<file path="config.mk">
export PLATFORM = asap7
export DESIGN_NAME = wb_select_unit_flat
export DESIGN_NICKNAME = d
export VERILOG_FILES = /design/src/rtl/wb_select_unit_if.sv /design/src/rtl/wb_select_unit.sv /design/src/flat_wrapper.sv
export SDC_FILE = /design/constraint.sdc
export NUM_CORES = 1
export LEC_CHECK = 0
export BUFFER_PORTS_ARGS = -buffer_cell BUFx2_ASAP7_75t_R
export CAP_MARGIN = 15
export CORE_MARGIN = 3
export CORE_UTILIZATION = 52
export CORNER = WC
export CTS_CLUSTER_DIAMETER = 30
export CTS_CLUSTER_SIZE = 16
export DETAILED_ROUTE_END_ITERATION = 6
export HOLD_SLACK_MARGIN = 3.0
export PLACE_DENSITY = 0.89
export SLEW_MARGIN = 20
export SYNTH_ARGS = -nofsm -noshare
export SYNTH_HDL_FRONTEND = slang
export SYNTH_SLANG_ARGS = --single-unit
</file>
<file path="constraint.sdc">
# times in ps, capacitances in fF
create_clock -name clk -period 455 [get_ports clk]
set_clock_uncertainty 10 [all_clocks]
set_input_delay 0 -clock clk [delete_from_list [all_inputs] [get_ports clk]]
set_output_delay 0 -clock clk [all_outputs]
set_load 5 [all_outputs]
</file>
<file path="src/rtl/wb_select_unit_if.sv">
// Write-back stage bus: issue request, operand sources, memory read
// handshake and register-file write port.
//   master : datapath side (drives issue/operands/memory, observes results)
//   slave  : wb_select_unit side
interface wb_select_unit_if #(
  parameter int WIDTH  = 32,
  parameter int REG_AW = 5
);
  logic              wb_start;
  logic [1:0]        wb_sel;
  logic [2:0]        ld_mode;
  logic [1:0]        addr_lo;
  logic [REG_AW-1:0] wb_rd;
  logic [WIDTH-1:0]  alu_data;
  logic [WIDTH-1:0]  link_data;
  logic [WIDTH-1:0]  imm_data;
  logic [WIDTH-1:0]  mem_data;
  logic              mem_valid;
  logic              reg_we;
  logic [REG_AW-1:0] reg_waddr;
  logic [WIDTH-1:0]  reg_wdata;
  logic              busy;
  logic              err_align;
  logic              err_timeout;

  modport master (
    output wb_start, wb_sel, ld_mode, addr_lo, wb_rd,
    output alu_data, link_data, imm_data, mem_data, mem_valid,
    input  reg_we, reg_waddr, reg_wdata, busy, err_align, err_timeout
  );

  modport slave (
    input  wb_start, wb_sel, ld_mode, addr_lo, wb_rd,
    input  alu_data, link_data, imm_data, mem_data, mem_valid,
    output reg_we, reg_waddr, reg_wdata, busy, err_align, err_timeout
  );
endinterface

</file>
<file path="src/rtl/wb_select_unit.sv">
// wb_select_unit: write-back stage of the multi-cycle CPU.
// Selects ALU / MEM / LINK / IMM result, handles load alignment,
// sign/zero extension and a memory-valid wait with timeout, and issues a
// single registered register-file write pulse.
// Ports:
//   clk    : clock, rising edge
//   rst_n  : asynchronous active-low reset
//   bus    : wb_select_unit_if.slave (issue, operands, memory, write port,
//            busy and error pulses)
module wb_select_unit #(
  parameter int WIDTH       = 32,
  parameter int REG_AW      = 5,
  parameter int MEM_TIMEOUT = 15
) (
  input  logic           clk,
  input  logic           rst_n,
  wb_select_unit_if.slave bus
);

  localparam int CW = (MEM_TIMEOUT > 1) ? $clog2(MEM_TIMEOUT) : 1;
  localparam logic [CW-1:0] CNT_LAST = CW'(MEM_TIMEOUT - 1);

  typedef enum logic {S_IDLE, S_WAIT_MEM} state_e;

  typedef enum logic [2:0] {
    LD_LW  = 3'd0,
    LD_LH  = 3'd1,
    LD_LHU = 3'd2,
    LD_LB  = 3'd3,
    LD_LBU = 3'd4
  } ld_mode_e;

  state_e            state, state_d;
  logic [CW-1:0]     cnt, cnt_d;
  logic [2:0]        mode_q, mode_d;
  logic [1:0]        alo_q, alo_d;
  logic [REG_AW-1:0] rd_q, rd_d;
  logic              we_q, we_d;
  logic [REG_AW-1:0] waddr_q, waddr_d;
  logic [WIDTH-1:0]  wdata_q, wdata_d;
  logic              ealign_q, ealign_d;
  logic              etmo_q, etmo_d;
  logic [WIDTH-1:0]  operand;

  function automatic logic misaligned(logic [2:0] mode, logic [1:0] alo);
    case (mode)
      LD_LH, LD_LHU: misaligned = alo[0];
      LD_LB, LD_LBU: misaligned = 1'b0;
      default:       misaligned = (alo != 2'd0);
    endcase
  endfunction

  // Shifting by 8*alo selects the byte lane; for halfwords alo[0] is known
  // to be 0 here, so the same shift equals 16*alo[1]. For LW alo is 0.
  function automatic logic [WIDTH-1:0] extract(logic [2:0] mode, logic [1:0] alo,
                                               logic [WIDTH-1:0] data);
    logic [31:0] lane;
    lane = data[31:0] >> {alo, 3'b000};
    case (mode)
      LD_LB:   extract = {{(WIDTH-8){lane[7]}}, lane[7:0]};
      LD_LBU:  extract = {{(WIDTH-8){1'b0}}, lane[7:0]};
      LD_LH:   extract = {{(WIDTH-16){lane[15]}}, lane[15:0]};
      LD_LHU:  extract = {{(WIDTH-16){1'b0}}, lane[15:0]};
      default: extract = WIDTH'(lane);
    endcase
  endfunction

  always_comb begin
    case (bus.wb_sel)
      2'd2:    operand = bus.link_data;
      2'd3:    operand = bus.imm_data;
      default: operand = bus.alu_data;
    endcase
  end

  always_comb begin
    state_d  = state;
    cnt_d    = cnt;
    mode_d   = mode_q;
    alo_d    = alo_q;
    rd_d     = rd_q;
    we_d     = 1'b0;
    waddr_d  = waddr_q;
    wdata_d  = wdata_q;
    ealign_d = 1'b0;
    etmo_d   = 1'b0;
    case (state)
      S_IDLE: begin
        if (bus.wb_start) begin
          mode_d = bus.ld_mode;
          alo_d  = bus.addr_lo;
          rd_d   = bus.wb_rd;
          if (bus.wb_sel != 2'd1) begin
            // Non-memory result is written on the issue edge itself.
            if (bus.wb_rd != '0) begin
              we_d    = 1'b1;
              waddr_d = bus.wb_rd;
              wdata_d = operand;
            end
          end else if (misaligned(bus.ld_mode, bus.addr_lo)) begin
            ealign_d = 1'b1;
          end else begin
            state_d = S_WAIT_MEM;
            cnt_d   = '0;
          end
        end
      end
      S_WAIT_MEM: begin
        // Valid takes priority over the timeout on the same edge.
        if (bus.mem_valid) begin
          state_d = S_IDLE;
          if (rd_q != '0) begin
            we_d    = 1'b1;
            waddr_d = rd_q;
            wdata_d = extract(mode_q, alo_q, bus.mem_data);
          end
        end else if (cnt == CNT_LAST) begin
          state_d = S_IDLE;
          etmo_d  = 1'b1;
          cnt_d   = '0;
        end else begin
          cnt_d = cnt + 1'b1;
        end
      end
      default: state_d = S_IDLE;
    endcase
  end

  always_ff @(posedge clk or negedge rst_n) begin
    if (!rst_n) begin
      state    <= S_IDLE;
      cnt      <= '0;
      mode_q   <= '0;
      alo_q    <= '0;
      rd_q     <= '0;
      we_q     <= 1'b0;
      waddr_q  <= '0;
      wdata_q  <= '0;
      ealign_q <= 1'b0;
      etmo_q   <= 1'b0;
    end else begin
      state    <= state_d;
      cnt      <= cnt_d;
      mode_q   <= mode_d;
      alo_q    <= alo_d;
      rd_q     <= rd_d;
      we_q     <= we_d;
      waddr_q  <= waddr_d;
      wdata_q  <= wdata_d;
      ealign_q <= ealign_d;
      etmo_q   <= etmo_d;
    end
  end

  assign bus.reg_we      = we_q;
  assign bus.reg_waddr   = waddr_q;
  assign bus.reg_wdata   = wdata_q;
  assign bus.busy        = (state == S_WAIT_MEM);
  assign bus.err_align   = ealign_q;
  assign bus.err_timeout = etmo_q;

endmodule
</file>
<file path="src/flat_wrapper.sv">
// flat-port wrapper written by rule: the top's interface ports become plain ports
module wb_select_unit_flat 
#(
  parameter int WIDTH       = 32,
  parameter int REG_AW      = 5,
  parameter int MEM_TIMEOUT = 15
)
  (clk, rst_n, bus_wb_start, bus_wb_sel, bus_ld_mode, bus_addr_lo, bus_wb_rd, bus_alu_data, bus_link_data, bus_imm_data, bus_mem_data, bus_mem_valid, bus_reg_we, bus_reg_waddr, bus_reg_wdata, bus_busy, bus_err_align, bus_err_timeout);
  wb_select_unit_if #(.WIDTH(WIDTH), .REG_AW(REG_AW)) bus_i ();
  input  logic clk;
  input  logic rst_n;
  input wire logic [$bits(bus_i.wb_start)-1:0] bus_wb_start;
  input wire logic [$bits(bus_i.wb_sel)-1:0] bus_wb_sel;
  input wire logic [$bits(bus_i.ld_mode)-1:0] bus_ld_mode;
  input wire logic [$bits(bus_i.addr_lo)-1:0] bus_addr_lo;
  input wire logic [$bits(bus_i.wb_rd)-1:0] bus_wb_rd;
  input wire logic [$bits(bus_i.alu_data)-1:0] bus_alu_data;
  input wire logic [$bits(bus_i.link_data)-1:0] bus_link_data;
  input wire logic [$bits(bus_i.imm_data)-1:0] bus_imm_data;
  input wire logic [$bits(bus_i.mem_data)-1:0] bus_mem_data;
  input wire logic [$bits(bus_i.mem_valid)-1:0] bus_mem_valid;
  output wire logic [$bits(bus_i.reg_we)-1:0] bus_reg_we;
  output wire logic [$bits(bus_i.reg_waddr)-1:0] bus_reg_waddr;
  output wire logic [$bits(bus_i.reg_wdata)-1:0] bus_reg_wdata;
  output wire logic [$bits(bus_i.busy)-1:0] bus_busy;
  output wire logic [$bits(bus_i.err_align)-1:0] bus_err_align;
  output wire logic [$bits(bus_i.err_timeout)-1:0] bus_err_timeout;
  assign bus_i.wb_start = bus_wb_start;
  assign bus_i.wb_sel = bus_wb_sel;
  assign bus_i.ld_mode = bus_ld_mode;
  assign bus_i.addr_lo = bus_addr_lo;
  assign bus_i.wb_rd = bus_wb_rd;
  assign bus_i.alu_data = bus_alu_data;
  assign bus_i.link_data = bus_link_data;
  assign bus_i.imm_data = bus_imm_data;
  assign bus_i.mem_data = bus_mem_data;
  assign bus_i.mem_valid = bus_mem_valid;
  assign bus_reg_we = bus_i.reg_we;
  assign bus_reg_waddr = bus_i.reg_waddr;
  assign bus_reg_wdata = bus_i.reg_wdata;
  assign bus_busy = bus_i.busy;
  assign bus_err_align = bus_i.err_align;
  assign bus_err_timeout = bus_i.err_timeout;
  wb_select_unit #(.WIDTH(WIDTH), .REG_AW(REG_AW), .MEM_TIMEOUT(MEM_TIMEOUT)) u_core (.clk(clk), .rst_n(rst_n), .bus(bus_i));
endmodule
</file>
==> impl_metrics.sql, run 1 <==
INSERT INTO impl_metrics (metric_group, metric, value, unit) VALUES
('logic_synthesis', 'yosys_warnings', '1', ''),
('detailed_routing', 'detail_route.first_pass.iterations', '4', ''),
('grt', 'number_of_global_route_vias_before_repair', '6047', ''),
('grt', 'grt_start_max_net_pins', '56', ''),
('setup_path', 'cp-startpoint', 'u_core.alo_q[1]', ''),
('min_path', 'hp-start', 'bus_mem_data[5]', ''),
('detailed_routing', 'detail_route.drc_violations', '0', ''),
('timing', 'setup_repair_after_global_routing_missed_its_margin', 'yes', ''),
('logic_synthesis', 'synth_fa_ha_area_share', '0.202', '%'),
('pwr', 'vdd.ir_drop.worst', '3.68', 'mV'),
('setup_path', 'timing.critical_path.to_type', 'flip-flop', ''),
('floorplanning', 'die_width', '17.2', 'um'),
('logic_synthesis', 'synth_compound_area_share', '41.5', '%'),
('place', 'post-dp-hpwl', '1810', 'um'),
('detailed_routing', 'm4_wirelength', '409', 'um'),
('logic_synthesis', 'synthSimpleGateAreaFrac', '16.1', '%'),
('job', 'cap_viol_max_count', '0', ''),
('setup_path', 'arrival_time_of_data_at_the_critical_path_endpoint', '497', 'ps'),
('floorplanning', 'start_util', '54.1', '%'),
('final_layout', 'drive_above_1_share', '57.8', '%'),
('final_layout', 'final.fill_count', '558', ''),
('detailed_routing', 'route.final.wire_length', '2300', 'um'),
('setup_path', 'critPathRequiredTime', '506', 'ps'),
('detailed_routing', 'm3WireLength', '1020', 'um'),
('detailed_routing', 'violation_count_after_the_first_detailed_route_iteration', '208', ''),
('setup_path', 'max_stage_delay', '108', 'ps'),
('timing', 'report.final.setup_viol', '0', ''),
('timing', 'post-route-min-period', '446', 'ps'),
('logic_synthesis', 'combinational_family_with_the_most_area_after_synthesis', 'compound AO/OA/AOI/OAI gates', ''),
('floorplanning', 'coreArea', '120', 'um^2'),
('cts', 'cts_num_sinks', '55', ''),
('setup_path', 'reg2reg_setup_slack', '9', 'ps'),
('setup_path', 'setup.worst_path.end', 'u_core.bus.reg_wdata[30]', ''),
('setup_path', 'path_cells', 'INVx1 > AND2x2 > AO221x2 > AO221x1 > AO22x2 > BUFx2', ''),
('setup_path', 'critPathTopFamily', 'compound AO/OA/AOI/OAI gates', ''),
('timing', 'timing_max_transition_violations_final', '0', ''),
('final_layout', 'finish.cell_count_without_fillers', '895', ''),
('final_layout', 'final_area', '88.2', 'um^2'),
('logic_synthesis', 'postSynthRegisterBits', '55', ''),
('floorplanning', 'ioPinCount', '185', ''),
('detailed_routing', 'postRouteAntennaNets', '0', ''),
('final_layout', 'num-nets-final', '958', ''),
('detailed_routing', 'detail_route.wirelength.m2', '640', 'um'),
('logic_synthesis', 'mappedNetlistArea', '65.0', 'um^2'),
('logic_synthesis', 'synth.lib_cells_used.distinct', '37', ''),
('timing', 'setup_total_negative_slack', '0', 'ps'),
('pwr', 'powerDensity', '4780', 'mW/mm^2'),
('pwr', 'power_leakage', '887', 'nW'),
('setup_path', 'cp_num_buf_inv', '2', ''),
('timing', 'max_slew_margin', '41.7', '%'),
('cts', 'clock-root-buffer', 'BUFx4', ''),
('detailed_routing', 'route.detailed.vias_per_inst', '7.36', ''),
('timing', 'holdWs', '4.80', 'ps'),
('setup_path', 'critical_path.startpoint_type', 'flip-flop', ''),
('final_layout', 'antenna_cells_inserted', '0', ''),
('logic_synthesis', 'mapped_cells', '509', ''),
('setup_path', 'crit-reg2reg-capture', 'u_core.bus.reg_wdata[30]', ''),
('detailed_routing', 'via_count', '6587', ''),
('grt', 'grt_first_pass_wirelength', '3350', 'um'),
('floorplanning', 'rows', '40', ''),
('cts', 'clk_latency', '87', 'ps'),
('setup_path', 'worst-r2r-cell-count', '6', ''),
('logic_synthesis', 'synth_xor_xnor_area_share', '0', '%'),
('setup_path', 'worst-path-max-fanout', '16', ''),
('cts', 'clkSlewWorstSetupHoldPaths', '44', 'ps'),
('setup_path', 'setup.worst_path.class', 'flip-flop to flip-flop', ''),
('outcome', 'run_status', 'complete, no violations', ''),
('place', 'placed_area', '81.1', 'um^2'),
('timing', 'post-route-period-util', '98.0', '%'),
('cts', 'cts_max_path_buffers', '2', ''),
('floorplanning', 'die_y', '17.2', 'um');
==> cell families after synthesis <==
logic type / after synthesis
other: 1
AND/OR/NAND/NOR: 117
AO/OA/AOI/OAI: 230
buffers and inverters: 105
flip-flops: 55
adder cells (fa/ha/maj): 1
==> worst register-to-register path, stage by stage (launching register included) <==
cell         delay, ps
DFFASRHQNx1        108
INVx1               40
AND2x2              53
AO221x2             80
AO221x1             68
AO22x2              33
BUFx2               27
==> flip-flops by register name, summed over array words and instances, names as in the netlist <==
register                cells
u_core.alo_q                2
u_core.bus.busy             1
u_core.bus.err_align        1
u_core.bus.err_timeout      1
u_core.bus.reg_waddr        5
u_core.bus.reg_wdata       32
u_core.bus.reg_we           1
u_core.cnt                  4
u_core.mode_q               3
u_core.rd_q                 5
==> power breakdown <==
part,internal [mW],switching (mW)
Sequential,0.124,0.0120
Clock,0.0294,0.0352
Combinational,0.101,0.119
Total,0.254,0.167
==> cell type report <==
class	count	area (um^2)	share of cell area [%]
sequential	55	20.8	23.6
clock buffer	7	0.889	1.01
tie	55	2.41	2.73
multi-input combinational	348	37.6	42.7
timing repair buffer	285	21.2	24.0
clock inverter	1	0.0729	0.0827
tap	80	2.33	2.65
inverter	64	2.86	3.24
==> worst min-delay path by stage <==
stage | to | slack, ps | cells past startpoint
floorplan | u_core.alo_q[0] | -38 | 0
global placement | u_core.rd_q[1] | 35 | 2
detailed placement | u_core.bus.err_align | 35 | 2
CTS | u_core.bus.reg_wdata[5] | 5 | 5
global route | u_core.alo_q[1] | 5 | 5
finish | u_core.bus.reg_wdata[5] | 5 | 5
==> cell usage in the layout, fill, tap and decap left out, drive strengths merged <==
cell type and n:
OR5 2, OA211 41, NOR2 2, AND5 2
OAI21 7, AO32 1, NAND2 15, OR4 2
OR3 13, AO22 32, AND3 9, AO211 2
DFFASRHQN 55, AO221 18, OA21 41, AOI221 1
AOI21 9, OA33 1, INV 65, OR2 40
AOI211 14, AND4 3, BUF 292, TIEHI 55
AND2 29, AO31 1, AO21 61, MAJ 1
OAI22 1
==> per-layer routing <==
metal,share of wire (%),GRT usage [%],up-vias
M1,-,-,2384
M2,28,17.1,3375
M3,44,16.7,676
M4,18,4.66,152
M5,9.9,5.36,0
M6,0,0,0
M7,0,0,-
==> Yosys cell counts <==
| library cell | n | area, um^2 |
|---|---|---|
| AO21x1 | 61 | 5.34 |
| INVx1 | 61 | 2.67 |
| DFFASRHQNx1 | 55 | 20.8 |
| OA211x2 | 41 | 4.78 |
| OA21x2 | 41 | 4.18 |
| OR2x2 | 40 | 3.50 |
| AND2x2 | 29 | 2.54 |
| BUFx2 | 29 | 2.11 |
| AO22x1 | 20 | 2.62 |
| AOI211x1 | 14 | 2.45 |
| NAND2x1 | 14 | 1.22 |
| AO221x1 | 13 | 1.90 |
| OR3x1 | 13 | 1.14 |
| AO22x2 | 12 | 1.75 |
| AND3x1 | 9 | 0.787 |
| AOI21x1 | 9 | 1.05 |
| OAI21x1 | 7 | 0.816 |
| AO221x2 | 5 | 0.802 |
| BUFx3 | 5 | 0.437 |
| BUFx6f | 5 | 0.729 |
| AND4x1 | 3 | 0.306 |
| INVx2 | 3 | 0.175 |
| AND5x1 | 2 | 0.233 |
| AO211x2 | 2 | 0.467 |
| NOR2x1 | 2 | 0.175 |
| OR4x1 | 2 | 0.204 |
| OR5x1 | 2 | 0.233 |
| AO31x2 | 1 | 0.233 |
| AO32x1 | 1 | 0.117 |
| AOI221x1 | 1 | 0.204 |
| BUFx12f | 1 | 0.262 |
| BUFx4f | 1 | 0.117 |
| MAJx2 | 1 | 0.131 |
| NAND2x2 | 1 | 0.146 |
| OA33x2 | 1 | 0.146 |
| OAI22x1 | 1 | 0.146 |
| TIEHIx1 | 1 | 0.0437 |
==> what timing repair did <==
item / in CTS / in global routing
hold buffers: 79 / 0
endpoints found under the setup margin: 0 / 9
setup buffers: 0 / 3
hold endpoints to repair: 98 / 0
==> stage by stage <==
step / setup slack (ps) / util (%) / power, mW
3_3_place_gp: 41.1 / 67.5 / 0.341
6_report: 8.98 / 73.4 / 0.422
4_1_cts: 4.62 / 73.2 / 0.420
3_5_place_dp: 36.6 / 67.5 / 0.345
2_1_floorplan: 56.3 / - / 0.290
5_1_grt: -1.90 / 73.4 / 0.435
No activity file was read; power rests on OpenSTA's default activity.
==> run 2, diff against run 1 <==
--- a/config.mk
+++ b/config.mk
@@ -5,10 +5,11 @@
 export SDC_FILE = /design/constraint.sdc
 export NUM_CORES = 1
 export LEC_CHECK = 0
+export ABC_AREA = 1
 export BUFFER_PORTS_ARGS = -buffer_cell BUFx2_ASAP7_75t_R
 export CAP_MARGIN = 15
 export CORE_MARGIN = 3
-export CORE_UTILIZATION = 52
+export CORE_UTILIZATION = 54
 export CORNER = WC
 export CTS_CLUSTER_DIAMETER = 30
 export CTS_CLUSTER_SIZE = 16
==> impl_metrics.sql, run 2 <==
INSERT INTO impl_metrics (metric_group, metric, value, unit) VALUES
('logic_synthesis', 'synth_top_area_share', '25.3', '%'),
('floorplanning', 'start_util', '56.3', '%'),
('timing', 'timing_max_transition_violations_final', '0', ''),
('logic_synthesis', 'synth.largest_area_cell', 'DFFASRHQNx1', ''),
('detailed_routing', 'm3WireLength', '1380', 'um'),
('timing', 'max_slew_margin', '28.5', '%'),
('setup_path', 'critPathTopFamily', 'buffers and inverters', ''),
('outcome', 'run_status', 'complete, no violations', ''),
('timing', 'report.final.setup_viol', '0', ''),
('floorplanning', 'die_width', '18.3', 'um'),
('pwr', 'power_leakage', '1170', 'nW'),
('job', 'cap_viol_max_count', '0', ''),
('setup_path', 'cp_num_buf_inv', '4', ''),
('logic_synthesis', 'post_synth_main_area_contributors', 'DFFASRHQNx1, OAI21x1, NAND3x1', ''),
('cts', 'clock-root-buffer', 'BUFx4', ''),
('final_layout', 'num-nets-final', '1300', ''),
('final_layout', 'max_ffs_per_register', '32', ''),
('floorplanning', 'rows', '44', ''),
('detailed_routing', 'via_count', '8305', ''),
('logic_synthesis', 'synth.cells.most_frequent', 'INVx1, OAI21x1, NOR2x1', ''),
('detailed_routing', 'detail_route.wirelength.m2', '852', 'um'),
('setup_path', 'path_cells', 'INVx3 > BUFx10 > AOI21x1 > NAND3x1 > BUFx2 > BUFx2 > OAI21x1 > OAI21x1', ''),
('timing', 'holdWs', '3.45', 'ps'),
('setup_path', 'critPathRequiredTime', '504', 'ps'),
('cts', 'clkSlewWorstSetupHoldPaths', '44', 'ps'),
('place', 'post-dp-hpwl', '2010', 'um'),
('floorplanning', 'floorplan.die_area', '337', 'um^2'),
('detailed_routing', 'routedWlPerCell', '2.31', 'um'),
('timing', 'finalHoldViolations', '0', ''),
('timing', 'layout_setup_ws', '2.44', 'ps'),
('grt', 'grt_start_max_net_pins', '43', ''),
('cts', 'clk_latency', '88', 'ps'),
('detailed_routing', 'route.final.wire_length', '2870', 'um'),
('grt', 'globalRoute.totalOverflow', '0', ''),
('floorplanning', 'ioPinCount', '185', ''),
('floorplanning', 'coreArea', '146', 'um^2'),
('logic_synthesis', 'synth-main-ff-cell', 'DFFASRHQNx1', ''),
('setup_path', 'critical_path.startpoint_type', 'flip-flop', ''),
('detailed_routing', 'detail_route.drc_violations', '0', ''),
('setup_path', 'max_stage_delay', '127', 'ps'),
('detailed_routing', 'route.detailed.vias_per_inst', '6.68', ''),
('cts', 'deepest_level_of_the_cts_h_tree', '2', ''),
('timing', 'post-route-period-util', '99.5', '%'),
('final_layout', 'antenna_cells_inserted', '0', ''),
('logic_synthesis', 'yosys_warnings', '1', ''),
('setup_path', 'arrival_time_of_data_at_the_critical_path_endpoint', '502', 'ps'),
('grt', 'number_of_global_route_vias_before_repair', '7796', ''),
('pwr', 'vdd.ir_drop.worst', '1.41', 'mV'),
('setup_path', 'worst-path-max-fanout', '37', ''),
('final_layout', 'final_common_cell', 'BUFx2', ''),
('logic_synthesis', 'postSynthRegisterBits', '55', ''),
('setup_path', 'worst_path_max_delay_cell', 'DFFASRHQNx1', ''),
('cts', 'cts_max_path_buffers', '2', ''),
('pwr', 'powerDensity', '3670', 'mW/mm^2'),
('timing', 'post-route-min-period', '453', 'ps'),
('logic_synthesis', 'synth.lib_cells_used.distinct', '25', ''),
('place', 'detailedPlace.worstSlack', '25.5', 'ps'),
('detailed_routing', 'm4_wirelength', '402', 'um'),
('final_layout', 'layout_common_cells', 'BUFx2, INVx1, OAI21x1', ''),
('timing', 'setup_total_negative_slack', '0', 'ps'),
('min_path', 'min_path_type', 'input pin to flip-flop', ''),
('floorplanning', 'die_y', '18.3', 'um'),
('detailed_routing', 'violation_count_after_the_first_detailed_route_iteration', '209', ''),
('cts', 'cts_buffers', '5', ''),
('detailed_routing', 'detail_route.first_pass.iterations', '6', ''),
('grt', 'grt_first_pass_wirelength', '4200', 'um'),
('cts', 'cts_num_sinks', '55', ''),
('detailed_routing', 'postRouteAntennaNets', '0', ''),
('cts', 'clock_tree_from_tritoncts', 'done', ''),
('logic_synthesis', 'synth.avg_cell_area', '0.118', 'um^2'),
('logic_synthesis', 'yosysSeqAreaShare', '25.3', '%'),
('logic_synthesis', 'asyncSetResetFlopFracSynth', '100', '%'),
('final_layout', 'drive_above_1_share', '41.9', '%'),
('grt', 'grt_use_total', '9.67', '%'),
('place', 'numPortBuffers', '184', ''),
('logic_synthesis', 'synthMostInstantiatedCell', 'INVx1', ''),
('logic_synthesis', 'mapped_cells', '699', ''),
('timing', 'slew_at_the_pin_closest_to_its_max_slew_limit', '229', 'ps'),
('place', 'place_congestion', '0.580', ''),
('final_layout', 'syn_to_final_growth', '42.0', '%'),
('setup_path', 'timing.critical_path.to_type', 'flip-flop', ''),
('logic_synthesis', 'mappedNetlistArea', '82.3', 'um^2'),
('setup_path', 'setup.worst_path.class', 'flip-flop to flip-flop', ''),
('timing', 'max_freq', '2210', 'MHz');
==> run 2: changes by cell type after synthesis, moves of 40 or more <==
cell,delta
AOI21x1,+44
INVx1,+51
NAND3x1,+66
NOR2x1,+69
OA211x2,-41
OAI21x1,+84
OR2x2,-40
OR3x1,+45
==> run 2: kinds of logic (layout without fill, tap and decap cells) <==
| family | Yosys count | count (layout) | synth area share [%] |
|---|---|---|---|
| compound gates | 195 | 195 | 26.6 |
| xor+xnor | 1 | 1 | 0.195 |
| buf+inv | 168 | 570 | 11.9 |
| flops | 55 | 55 | 25.3 |
| other cells | 1 | 55 | 0.0532 |
| simple gates | 279 | 279 | 35.9 |
==> run 2: cell type report <==
| type | instances | area [um^2] |
|---|---|---|
| timing repair buffer | 446 | 33.5 |
| tie | 55 | 2.41 |
| inverter | 118 | 5.31 |
| fill | 620 | 29.4 |
| tap | 88 | 2.57 |
| sequential | 55 | 20.8 |
| clock buffer | 5 | 0.510 |
| multi-input combinational | 475 | 51.6 |
| clock inverter | 1 | 0.0875 |
==> run 2: final timing paths <==
| path | cells after the start | endpoint | slack (ps) | startpoint |
|---|---|---|---|---|
| max | 8 | u_core.bus.reg_wdata[18] | 2 | u_core.bus.busy |
| min | 7 | u_core.bus.reg_wdata[27] | 3 | bus_link_data[27] |
| max reg2reg | 8 | u_core.bus.reg_wdata[18] | 2 | u_core.bus.busy |
| min reg2reg | 3 | u_core.bus.reg_waddr[1] | 100 | u_core.bus.reg_waddr[1] |
| max in group asynchronous | 7 | u_core.bus.reg_wdata[19] | 265 | rst_n |
| min in group asynchronous | 6 | u_core.rd_q[4] | 17 | rst_n |
==> run 2: what timing repair did <==
item | 4_1_cts | 5_1_grt
setup buffers | 0 | 5
hold buffers | 203 | 24
endpoints found under the hold margin | 103 | 17
endpoints found under the setup margin | 0 | 17
==> run 2: report_power, final <==
part | internal [mW] | leakage [nW] | switching [mW]
clock | 0.0166 | 9.67 | 0.0344
combinational | 0.107 | 1040 | 0.149
sequential | 0.112 | 124 | 0.00917
total | 0.235 | 1170 | 0.192
==> run 2: worst reg2reg max path, stage delays in order (launching register included) <==
cell and delay (ps):
DFFASRHQNx1 127, INVx3 35, BUFx10 61, AOI21x1 58, NAND3x1 34, BUFx2 33
BUFx2 27, OAI21x1 17, OAI21x1 24
==> run 2: metrics by stage <==
step | utilization (%) | std cells | instance area [um^2] | power, mW
after floorplan | - | 753 | 84.7 | 0.286
after global placement | 67.5 | 1003 | 98.7 | 0.336
after detailed placement | 67.7 | 1005 | 99.0 | 0.341
after CTS | 78.3 | 1214 | 114 | 0.420
after global routing | 79.9 | 1243 | 117 | 0.443
final | 79.9 | 1243 | 117 | 0.428
==> run 2: layer usage <==
| metal | vias to the layer above | share of wire, % | global-route usage, % |
|---|---|---|---|
| M2 | 4381 | 30 | 18.1 |
| M5 | 2 | 8.2 | 5.05 |
| M7 | - | 0 | 0 |
| M6 | 0 | 0 | 0 |
| M4 | 118 | 14 | 4.94 |
| M1 | 3134 | - | - |
| M3 | 670 | 48 | 19.2 |
==> run 3, diff against run 2 <==
--- a/config.mk
+++ b/config.mk
@@ -15,7 +15,7 @@
 export CTS_CLUSTER_SIZE = 16
 export DETAILED_ROUTE_END_ITERATION = 6
 export HOLD_SLACK_MARGIN = 3.0
-export PLACE_DENSITY = 0.89
+export PLACE_DENSITY = 0.93
 export SLEW_MARGIN = 20
 export SYNTH_ARGS = -nofsm -noshare
 export SYNTH_HDL_FRONTEND = slang
==> impl_metrics.sql, run 3 (synthesized netlist as in run 2, its figures left out) <==
INSERT INTO impl_metrics (metric_group, metric, value, unit) VALUES
('floorplanning', 'coreArea', '146', 'um^2'),
('floorplanning', 'die_width', '18.3', 'um'),
('final_layout', 'num-nets-final', '1307', ''),
('grt', 'grt_start_max_net_pins', '52', ''),
('cts', 'cts_num_sinks', '55', ''),
('detailed_routing', 'routedWlPerCell', '2.32', 'um'),
('floorplanning', 'rows', '44', ''),
('job', 'cap_viol_max_count', '0', ''),
('final_layout', 'syn_to_final_growth', '42.5', '%'),
('detailed_routing', 'via_count', '8401', ''),
('final_layout', 'final.fill_count', '575', ''),
('detailed_routing', 'route.final.wire_length', '2890', 'um'),
('cts', 'clock-root-buffer', 'BUFx4', ''),
('setup_path', 'arrival_time_of_data_at_the_critical_path_endpoint', '498', 'ps'),
('min_path', 'min_path_type', 'input pin to flip-flop', ''),
('setup_path', 'crit-reg2reg-capture', 'u_core.bus.reg_wdata[16]', ''),
('place', 'numPortBuffers', '184', ''),
('grt', 'grt_use_total', '9.66', '%'),
('final_layout', 'layout_common_cells', 'BUFx2, INVx1, OAI21x1', ''),
('setup_path', 'setup.worst_path.class', 'flip-flop to flip-flop', ''),
('cts', 'clkSlewWorstSetupHoldPaths', '46', 'ps'),
('setup_path', 'critPathRequiredTime', '503', 'ps'),
('timing', 'report.final.setup_viol', '0', ''),
('setup_path', 'timing.critical_path.to_type', 'flip-flop', ''),
('timing', 'post-route-period-util', '98.9', '%'),
('final_layout', 'max_ffs_per_register', '32', ''),
('floorplanning', 'floorplan.die_area', '337', 'um^2'),
('detailed_routing', 'route.detailed.vias_per_inst', '6.72', ''),
('setup_path', 'worst-path-max-fanout', '27', ''),
('detailed_routing', 'm3WireLength', '1380', 'um'),
('place', 'post-dp-hpwl', '2020', 'um'),
('detailed_routing', 'postRouteAntennaNets', '0', ''),
('floorplanning', 'ioPinCount', '185', ''),
('timing', 'setup_total_negative_slack', '0', 'ps'),
('place', 'place_congestion', '0.581', ''),
('cts', 'cts_max_path_buffers', '2', ''),
('timing', 'layout_setup_ws', '4.98', 'ps'),
('setup_path', 'reg2reg_setup_slack', '5', 'ps'),
('timing', 'setup_repair_after_global_routing_missed_its_margin', 'no', ''),
('detailed_routing', 'm4_wirelength', '443', 'um'),
('outcome', 'run_status', 'complete, no violations', ''),
('place', 'placed_area', '99.0', 'um^2'),
('min_path', 'hp-start', 'bus_mem_data[23]', ''),
('timing', 'max_slew_margin', '37.8', '%'),
('floorplanning', 'start_util', '56.3', '%'),
('final_layout', 'final_common_cell', 'BUFx2', ''),
('pwr', 'vdd.ir_drop.worst', '1.57', 'mV'),
('detailed_routing', 'detail_route.first_pass.iterations', '4', ''),
('cts', 'clk_latency', '89', 'ps'),
('place', 'detailedPlace.worstSlack', '7.81', 'ps'),
('cts', 'clock_tree_from_tritoncts', 'done', ''),
('grt', 'number_of_global_route_vias_before_repair', '7874', ''),
('grt', 'globalRoute.totalOverflow', '0', ''),
('setup_path', 'worst-r2r-cell-count', '7', ''),
('detailed_routing', 'detail_route.wirelength.m2', '850', 'um'),
('timing', 'slew_at_the_pin_closest_to_its_max_slew_limit', '199', 'ps'),
('timing', 'max_freq', '2220', 'MHz'),
('timing', 'timing_max_transition_violations_final', '0', ''),
('cts', 'cts_buffers', '5', ''),
('timing', 'finalHoldViolations', '0', ''),
('pwr', 'totalPowerFinal', '427', 'uW'),
('setup_path', 'critical_path.startpoint_type', 'flip-flop', ''),
('detailed_routing', 'detail_route.drc_violations', '0', ''),
('final_layout', 'drive_above_1_share', '42.3', '%'),
('min_path', 'whs_path_depth', '6', ''),
('timing', 'post-route-min-period', '450', 'ps'),
('min_path', 'hold_path_end', 'u_core.bus.reg_wdata[23]', ''),
('setup_path', 'ff_to_ff_start', 'u_core.bus.busy', ''),
('final_layout', 'final_area', '117', 'um^2'),
('pwr', 'powerDensity', '3640', 'mW/mm^2'),
('detailed_routing', 'violation_count_after_the_first_detailed_route_iteration', '228', ''),
('final_layout', 'antenna_cells_inserted', '0', ''),
('pwr', 'power_leakage', '1180', 'nW'),
('grt', 'grt_first_pass_wirelength', '4180', 'um'),
('cts', 'deepest_level_of_the_cts_h_tree', '2', ''),
('floorplanning', 'die_y', '18.3', 'um'),
('final_layout', 'postLayoutCoreUtil', '80.2', '%');
==> run 3: cell types whose count changed in the layout (fill, tap and decap cells not counted), sizes merged <==
cell | before | now
BUF | 451 | 458
==> run 3: layout make-up <==
class	count	area, um^2	share of cell area (%)
Timing Repair Buffer	453	33.9	28.9
Clock buffer	5	0.510	0.435
Sequential cell	55	20.8	17.8
Tap cell	88	2.57	2.19
Inverter	118	5.32	4.54
Clock inverter	1	0.0875	0.0746
Multi-Input combinational cell	475	51.6	44.0
Tie cell	55	2.41	2.05
==> run 3: through the flow <==
stage / instances / hold WS, ps
floorplan: 753 / -38.2
global placement: 1002 / 30.2
detailed placement: 1005 / 30.4
CTS: 1215 / -30.6
global route: 1250 / 3.08
finish: 1250 / 2.46
==> run 3: worst max-delay path by stage <==
stage	from	endpoint	slack, ps	cells past startpoint
after detailed placement	u_core.mode_q[2]	u_core.bus.reg_wdata[30]	8	9
after CTS	u_core.mode_q[2]	u_core.bus.reg_wdata[30]	2	9
after global routing	u_core.bus.busy	u_core.bus.reg_wdata[16]	0.1	7
after floorplan	u_core.alo_q[0]	u_core.bus.reg_wdata[10]	58	7
after global placement	u_core.bus.busy	u_core.bus.reg_wdata[22]	28	7
final	u_core.bus.busy	u_core.bus.reg_wdata[16]	5	7
==> run 3: layer usage <==
metal	track usage (%)	part of all wire, %	vias to the layer above
M1	-	-	3148
M2	19.0	29	4356
M5	4.16	7.6	0
M3	19.1	48	766
M7	0	0	-
M4	4.91	15	131
M6	0	0	0
==> run 3: power by group <==
group          internal [mW]  switching, mW
Combinational          0.105          0.149
Clock                 0.0166         0.0351
Sequential             0.112        0.00919
Total                  0.233          0.193
==> run 3: what timing repair did <==
item | CTS | global route
endpoints found under the hold margin | 102 | 17
setup endpoints to repair | 0 | 19
setup buffers | 0 | 2
hold buffers | 204 | 33
==> run 3: worst max-delay path, stage by stage, from the launching register on <==
cell	delay, ps
DFFASRHQNx1	127
INVx3	25
BUFx10	46
BUFx6f	66
AOI21x1	31
NAND3x1	40
OAI21x1	25
OAI21x1	24
